<file path="src/rtl/video_fetch.sv">
// ----------------------------------------------------------------------------
// video_fetch
//
// Streams one frame of pixel bytes from a byte-wide synchronous memory into a
// small FIFO and presents them to a pixel consumer with valid/ready handshake.
// A frame is LINES*LINE_BYTES consecutive bytes starting at base_addr; the
// address pointer wraps from 0xFFFF to 0x0000. Reads are only issued while the
// FIFO plus the one possible in-flight read still has room, so the FIFO can
// never overflow regardless of how the consumer stalls.
//
// Ports
//   clk          sole clock, all state on rising edge
//   reset        asynchronous active-high reset
//   frame_start  one-cycle pulse starting (or restarting) a frame fetch
//   base_addr    frame base byte address, sampled on frame_start
//   mem_en       memory read enable, one byte per asserted cycle
//   mem_addr     memory read byte address
//   mem_dout     memory read data, valid one cycle after mem_en
//   pix_valid    FIFO head byte available
//   pix_ready    consumer accepts the head byte when high with pix_valid
//   pix_data     FIFO head byte (zero while the FIFO is empty)
//   line_end     head byte is the last byte of a scanline
//   frame_done   one-cycle pulse once the frame's final byte has been accepted
// ----------------------------------------------------------------------------
module video_fetch #(
    parameter int DEPTH      = 8,
    parameter int LINE_BYTES = 40,
    parameter int LINES      = 200
) (
    input  logic        clk,
    input  logic        reset,
    input  logic        frame_start,
    input  logic [15:0] base_addr,
    output logic        mem_en,
    output logic [15:0] mem_addr,
    input  logic [7:0]  mem_dout,
    output logic        pix_valid,
    input  logic        pix_ready,
    output logic [7:0]  pix_data,
    output logic        line_end,
    output logic        frame_done
);

    localparam int TOTAL = LINES * LINE_BYTES;
    localparam int CNT_W = $clog2(TOTAL + 1);
    localparam int IDX_W = $clog2(DEPTH);
    localparam int OCC_W = $clog2(DEPTH + 1);
    localparam int COL_W = (LINE_BYTES > 1) ? $clog2(LINE_BYTES) : 1;

    localparam logic [CNT_W-1:0] TOTAL_C  = CNT_W'(TOTAL);
    localparam logic [COL_W-1:0] LAST_COL = COL_W'(LINE_BYTES - 1);
    localparam logic [OCC_W:0]   DEPTH_C  = (OCC_W + 1)'(DEPTH);

    localparam logic [1:0] ST_IDLE  = 2'd0;
    localparam logic [1:0] ST_FETCH = 2'd1;
    localparam logic [1:0] ST_DRAIN = 2'd2;

    logic [1:0]       state_q,    state_d;
    logic [15:0]      ptr_q,      ptr_d;
    logic [CNT_W-1:0] issued_q,   issued_d;
    logic             inflight_q, inflight_d;
    logic [IDX_W-1:0] wr_idx_q,   wr_idx_d;
    logic [IDX_W-1:0] rd_idx_q,   rd_idx_d;
    logic [OCC_W-1:0] count_q,    count_d;
    logic [COL_W-1:0] col_q,      col_d;
    logic [7:0]       fifo_q [DEPTH];

    logic space_ok;
    logic issue;
    logic push;
    logic pop;
    logic drain_done;

    // Handshake and output decode. A frame_start cycle suppresses issue, push
    // and pop so that the restart begins from a completely clean FIFO and no
    // read from the aborted frame can land after the flush.
    always_comb begin
        space_ok   = ({1'b0, count_q} + {{OCC_W{1'b0}}, inflight_q}) < DEPTH_C;
        issue      = (state_q == ST_FETCH) && space_ok && !frame_start;
        push       = inflight_q && !frame_start;
        pix_valid  = (count_q != '0);
        pop        = pix_valid && pix_ready && !frame_start;
        drain_done = (state_q == ST_DRAIN) && (count_q == '0) && !inflight_q;
        frame_done = drain_done && !frame_start;
        pix_data   = pix_valid ? fifo_q[rd_idx_q] : 8'h00;
        line_end   = pix_valid && (col_q == LAST_COL);
        mem_en     = issue;
        mem_addr   = ptr_q;
    end

    // Next-state logic for the sequencer, the read pointer, the FIFO pointers
    // and the popped-byte column counter. frame_start is applied last so it
    // overrides both normal progress and the DRAIN -> IDLE completion.
    always_comb begin
        state_d    = state_q;
        ptr_d      = ptr_q;
        issued_d   = issued_q;
        inflight_d = issue;
        wr_idx_d   = wr_idx_q;
        rd_idx_d   = rd_idx_q;
        count_d    = count_q;
        col_d      = col_q;

        if (issue) begin
            ptr_d    = ptr_q + 16'd1;
            issued_d = issued_q + CNT_W'(1);
            if (issued_q + CNT_W'(1) == TOTAL_C) begin
                state_d = ST_DRAIN;
            end
        end

        if (push) begin
            wr_idx_d = wr_idx_q + IDX_W'(1);
        end

        if (pop) begin
            rd_idx_d = rd_idx_q + IDX_W'(1);
            col_d    = (col_q == LAST_COL) ? '0 : col_q + COL_W'(1);
        end

        unique case ({push, pop})
            2'b10:   count_d = count_q + OCC_W'(1);
            2'b01:   count_d = count_q - OCC_W'(1);
            default: count_d = count_q;
        endcase

        if (drain_done) begin
            state_d = ST_IDLE;
        end

        if (frame_start) begin
            state_d    = ST_FETCH;
            ptr_d      = base_addr;
            issued_d   = '0;
            inflight_d = 1'b0;
            wr_idx_d   = '0;
            rd_idx_d   = '0;
            count_d    = '0;
            col_d      = '0;
        end
    end

    // Control state registers.
    always_ff @(posedge clk or posedge reset) begin
        if (reset) begin
            state_q    <= ST_IDLE;
            ptr_q      <= '0;
            issued_q   <= '0;
            inflight_q <= 1'b0;
            wr_idx_q   <= '0;
            rd_idx_q   <= '0;
            count_q    <= '0;
            col_q      <= '0;
        end else begin
            state_q    <= state_d;
            ptr_q      <= ptr_d;
            issued_q   <= issued_d;
            inflight_q <= inflight_d;
            wr_idx_q   <= wr_idx_d;
            rd_idx_q   <= rd_idx_d;
            count_q    <= count_d;
            col_q      <= col_d;
        end
    end

    // FIFO storage; the byte returned for last cycle's read is captured here.
    always_ff @(posedge clk or posedge reset) begin
        if (reset) begin
            for (int i = 0; i < DEPTH; i++) begin
                fifo_q[i] <= 8'h00;
            end
        end else if (push) begin
            fifo_q[wr_idx_q] <= mem_dout;
        end
    end

endmodule

</file>
<file path="config.mk">
export PLATFORM = ihp-sg13g2
export DESIGN_NAME = video_fetch
export DESIGN_NICKNAME = d
export VERILOG_FILES = /design/src/rtl/video_fetch.sv
export SDC_FILE = /design/constraint.sdc
export NUM_CORES = 1
export LEC_CHECK = 0
export BUFFER_PORTS_ARGS = -buffer_cell sg13g2_buf_4
export CAP_MARGIN = 10
export CORE_MARGIN = 20
export CORE_UTILIZATION = 30
export DETAILED_ROUTE_END_ITERATION = 16
export HOLD_SLACK_MARGIN = 0.06
export SETUP_SLACK_MARGIN = 0.5
export SLEW_MARGIN = 40
export SYNTH_ARGS = -nofsm -noshare
export SYNTH_HDL_FRONTEND = slang
export SYNTH_SLANG_ARGS = --single-unit
</file>
<file path="constraint.sdc">
create_clock -name clk -period 3.91 [get_ports clk]
set_clock_uncertainty 0.2 [all_clocks]
set_input_delay 0.1955 -clock clk [delete_from_list [all_inputs] [get_ports clk]]
set_output_delay 0.1955 -clock clk [all_outputs]
set_load 0.005 [all_outputs]
</file>
* Word level (Yosys, flattened, before mapping)
Cells that the tools add are included.
Cells by class: $lt $le $gt $ge 4, $add $sub $neg 8, bitwise operators 2, reductions and logical operators 21, mux-type cells 25, equal/unequal tests 6
Operators by type and width (number):
- 64-bit bitwise mux | 1
- 16-bit two-way mux | 2
- 8-bit two-way mux | 4
- 13-bit two-way mux | 2
- 8-bit binary-select mux with 3-bit select | 1
- 8-bit demux with 3-bit select | 1
- 6-bit two-way mux | 3
- 16-bit by 1-bit adder with 16-bit output, second input constant | 1
- 13-bit by 1-bit adder with 13-bit output, second input constant | 1
- 13-bit equality test, second input constant | 1
- 3-bit two-way mux | 4
- 1-bit logical AND | 10
- 3-bit nonzero test | 3
- 4-bit greater-or-equal comparator, second input constant | 2
- 2-bit two-way mux | 4
- 3-bit NOT with 4-bit output | 2
- 4-bit one-hot mux with 2 select lines | 1
- 3-bit by 1-bit adder with 3-bit output, second input constant | 2
- 6-bit by 1-bit adder with 6-bit output, second input constant | 1
- 6-bit equality test, second input constant | 1
- 2-bit nonzero test | 3
- 4-bit by 1-bit adder with 5-bit output | 1
- 5-bit by 4-bit less-than comparator with 1-bit output, second input constant | 1
- 4-bit by 1-bit adder with 4-bit output, second input constant | 1
- 10 further kinds | 13
Word-level totals: bits in registers 112, input bits 28

* Depth between registers and ports, before layout
depth in word-level cells 7, gate-level depth with buffers 8, mapped depth without buffers 6

* Worst setup path after synthesis
OpenSTA, ideal clock, no wires.
kind register to register, start point reg count_q[1], end point reg col_q[2], stages on the path, launching flop included 9, setup slack 2582 ps, buffers on the path 2, data required time 3586 ps, period minus slack after synthesis 1328 ps, arrival 1005 ps, cells stage by stage dfrbpq_1 > buf_8 > nor4_2 > inv_4 > and2_1 > buf_8 > nand3_1 > xor2_1 > nor2_1
Between the ends: word-level cells in the longest chain between the ends 4
Ends and longest elaborated chain:
- start, declared | RTL line 64 | logic [OCC_W-1:0] count_q, count_d;
- start signal, assigned | RTL line 161 | count_q <= count_d;
- 4-bit nonzero test | RTL line 81 | pix_valid = (count_q != '0);
- named net pix_valid | RTL line 37 | output logic pix_valid,
- 1-bit logical AND (2 in series) | RTL line 82 | pop = pix_valid && pix_ready && !frame_start;
- 2-bit nonzero test (no source line)
- end signal, assigned | RTL line 162 | col_q <= col_d;
- end, declared | RTL line 65 | logic [COL_W-1:0] col_q, col_d;
The timed path passes the listed nets, and every way through them passes these cells. A chain may end at the register's enable or synchronous reset.

* Worst setup path in the final report
start point in frame_start, end point reg fifo_q[59] (netlist bit)
Between the ends: word-level cells in the longest chain between the ends 2
Ends and longest elaborated chain:
- start, declared | RTL line 32 | input logic frame_start,
- 1-bit zero test | RTL line 80 | push = inflight_q && !frame_start;
- 1-bit logical AND | RTL line 80
- end signal, assigned by index | RTL line 173 | fifo_q[wr_idx_q] <= mem_dout;
- end, declared | RTL line 66 | logic [7:0] fifo_q [DEPTH];
Every way passes these cells.

==> metrics.txt <==
status complete, but fails checks; failing checks max-fanout violations; detailed-route vias per instance 6.51; max_cap viols 0; height of the die 224 um; final HPWL from detailed placement 13000 um; xor/xnor cell area share of the yosys netlist 0.0600; final worst path period share 0.531; Max Fclk 482 MHz; compound-cell area share of the yosys netlist 0.0329; H-tree level count 4; Peak supply drop 0.00220 V; # IOs 56; Yosys top cell by area dfrbpq_1; R2R Path Start wr_idx_q[1]$_DFFE_PP0P_; max-fanout violation count 1; P_leak 1380 nW; Critical Path AT 2.05 ns; share of cells above drive strength 1 0.136; main combinational cell family by area after synthesis multiplexers; WP data required 3.88 ns; Final ANT Viol Nets 0; Die Wd 224 um; Startpoint Class input port; Mapped Cells 477; GR Layer Usage Metal4 0; Buffers on Ports 55; Initial Utilization 0.312; Net Sw Frac 0.185; pwr dens 278 nW/um^2; FF-to-FF path depth 3; Metal3 layer usage reported by global route 0.0793; GRT Metal2 Usage 0.112; RSZ-0062 raised after global routing false; WS Path Type in -> reg; gp weighted congestion 0.552; Final nets 604; Combinational Power Share 0.161; Critical Path Slowest Stage Cell nor4_1; end of the critical path fifo_q[59]$_DFFE_PP0P_; root buf cell buf_8; GRT Total Usage 0.0471; GRT overflow 0; post-cts resize count 0; Critical path buffers and inverters 2; largest stage delay on the critical path 1.04 ns; Critical Path Fanout Max 8; Cell Area, Synth 10200 sq um; Yosys Warn Count 1; CP endpoint kind flop; worst hold path cell count 1; fillers 1962; area fraction of the dominant cell type after synthesis 0.540; mean post-synth cell area 21.3 sq um; Yosys cell types 33; Post-Route Utilization 0.367; r2r setup slk 1.89 ns; dominant delay contributor by cell family on the critical path simple AND/OR/NAND/NOR gates; most frequent cells after synthesis dfrbpq_1 (112), mux2_1 (67), nor2_1 (38); Clock Sinks 112; setup_tns 0 ns; CTS buffer count 17; drt pass-1 iters 4; Final setup viols 0; multiplexer share of the synthesized area 0.180; Detailed Route Iter0 Violations 139; Pint 0.00271 W; top-count cell post-synth dfrbpq_1; routed length per instance 30.2 um; max-slew violation count 0; Bufs on Longest Clock Path 2; row cnt 47; post-synthesis sequential area ratio 0.540; detailed-route wire length 17400 um; first-pass GRT wire length 27400 um; Die ar. 50200 sq um; CTS tree built; Worst Max-Slew Pin Slew 1.33 ns; Syn-to-layout area delta 17.8%; DR vias 3734; core box area 32600 sq um; Clock transition at path regs 0.03 ns; pin count of the biggest net entering global routing 17; NetSw 0.000614 W; register area 5490 sq um; Max transition margin 0.470; Mapped Nets 505; Worst-Skew Late Latency 0.30 ns; top cells by area, synth dfrbpq_1 (54%), mux2_1 (12%), mux4_1 (6.0%), xor2_1 (3.9%), nor2_1 (2.7%); worst hold path type reg -> reg; critical path, cell by cell dlygate4sd3_1, buf_4, nor4_1, mux2_1; Post-route DRC 0; Hold Vio Cnt, Final 0; multi-input logic area 4100 sq um; Taps Inserted 0; dominant synthesized flop cell dfrbpq_1; Sequential Power Share 0.561; gr busiest metal Metal2; postcts setup bufs 0; reg2reg end fifo_q[59]$_DFFE_PP0P_; ant diodes 0; cell count along the critical path 4; minimum clock period 2.08 ns; vias in the first global route 4041; CTS hold repair buffers 30; initial antenna violation count 0; post-synthesis simple-gate area fraction 0.131; Critical path origin frame_start; clock group share of total power 0.278; number of synthesized register bits 112
## power by group through the flow
stage | registers (W) | clock network, W | logic (W)
final | 0.00186 | 0.000922 | 0.000536
after global routing | 0.00188 | 0.000976 | 0.000588
after CTS | 0.00186 | 0.000936 | 0.000545
after detailed placement | 0.00188 | 0 | 0.000521
after global placement | 0.00187 | 0 | 0.000510
after floorplan | 0.00184 | 0 | 0.000390
## final cells by class
cell class,instances,area share
flip-flops and latches,112,0.459
clock buffers,17,0.0627
inverters,9,0.00455
multi-input cells,312,0.343
repair buffers,124,0.131
## flip-flops by register name (all words and copies together), names as in the netlist
register / cells
col_q: 6
wr_idx_q: 3
count_q: 4
inflight_q: 1
fifo_q: 64
issued_q: 13
state_q: 2
rd_idx_q: 3
mem_addr: 16
## logic make-up after synthesis
kind of cell | count (synthesis)
AO/OA/AOI/OAI | 36
XOR/XNOR | 42
buffers and inverters | 53
flip-flops | 112
multiplexers | 83
AND/OR/NAND/NOR | 151
## layout by cell type (no fill, tap or decap), types with 2 or more instances in the layout
cell / synthesis / final
a21oi_1: 15 / 15
a22oi_1: 2 / 2
and2_1: 4 / 4
and3_1: 5 / 5
buf_1: 28 / 39
buf_16: 1 / 16
buf_4: 0 / 55
dfrbpq_1: 112 / 112
dlygate4sd3_1: 0 / 30
inv_1: 8 / 8
mux2_1: 67 / 67
mux4_1: 16 / 16
nand2_1: 34 / 34
nand2b_1: 11 / 11
nand3_1: 21 / 21
nand3b_1: 3 / 3
nand4_1: 9 / 9
nor2_1: 38 / 38
nor2b_1: 2 / 2
nor3_1: 12 / 12
nor4_1: 5 / 5
o21ai_1: 18 / 18
xnor2_1: 15 / 15
xor2_1: 27 / 27
## how the worst min path moves through the flow
stage / from / to / slack, ns
6_report: fifo_q[42]$_DFFE_PP0P_ / fifo_q[42]$_DFFE_PP0P_ / 0.12
5_1_grt: fifo_q[33]$_DFFE_PP0P_ / fifo_q[33]$_DFFE_PP0P_ / 0.13
4_1_cts: fifo_q[42]$_DFFE_PP0P_ / fifo_q[42]$_DFFE_PP0P_ / 0.12
3_5_place_dp: fifo_q[42]$_DFFE_PP0P_ / fifo_q[42]$_DFFE_PP0P_ / 0.11
3_3_place_gp: col_q[5]$_DFFE_PP0P_ / col_q[5]$_DFFE_PP0P_ / 0.10
2_1_floorplan: col_q[5]$_DFFE_PP0P_ / col_q[5]$_DFFE_PP0P_ / 0.08
## layer usage
layer   routed length [um]  up-vias
Metal1                   -     1954
Metal2                8910     1731
Metal3                8230       49
Metal4                 212        0
Metal5                   0        -
## through the flow
step	hold WS [ns]	setup slack [ns]	power [W]	area (sq um)	instances
5_1_grt	0.127	1.77	0.00344	12000	574
3_3_place_gp	0.101	1.94	0.00238	10700	527
6_report	0.116	1.83	0.00332	12000	574
3_5_place_dp	0.110	1.87	0.00240	10700	527
2_1_floorplan	0.0844	1.38	0.00223	10200	477
4_1_cts	0.118	1.84	0.00335	12000	574
No activity file was read; power rests on OpenSTA's default activity.
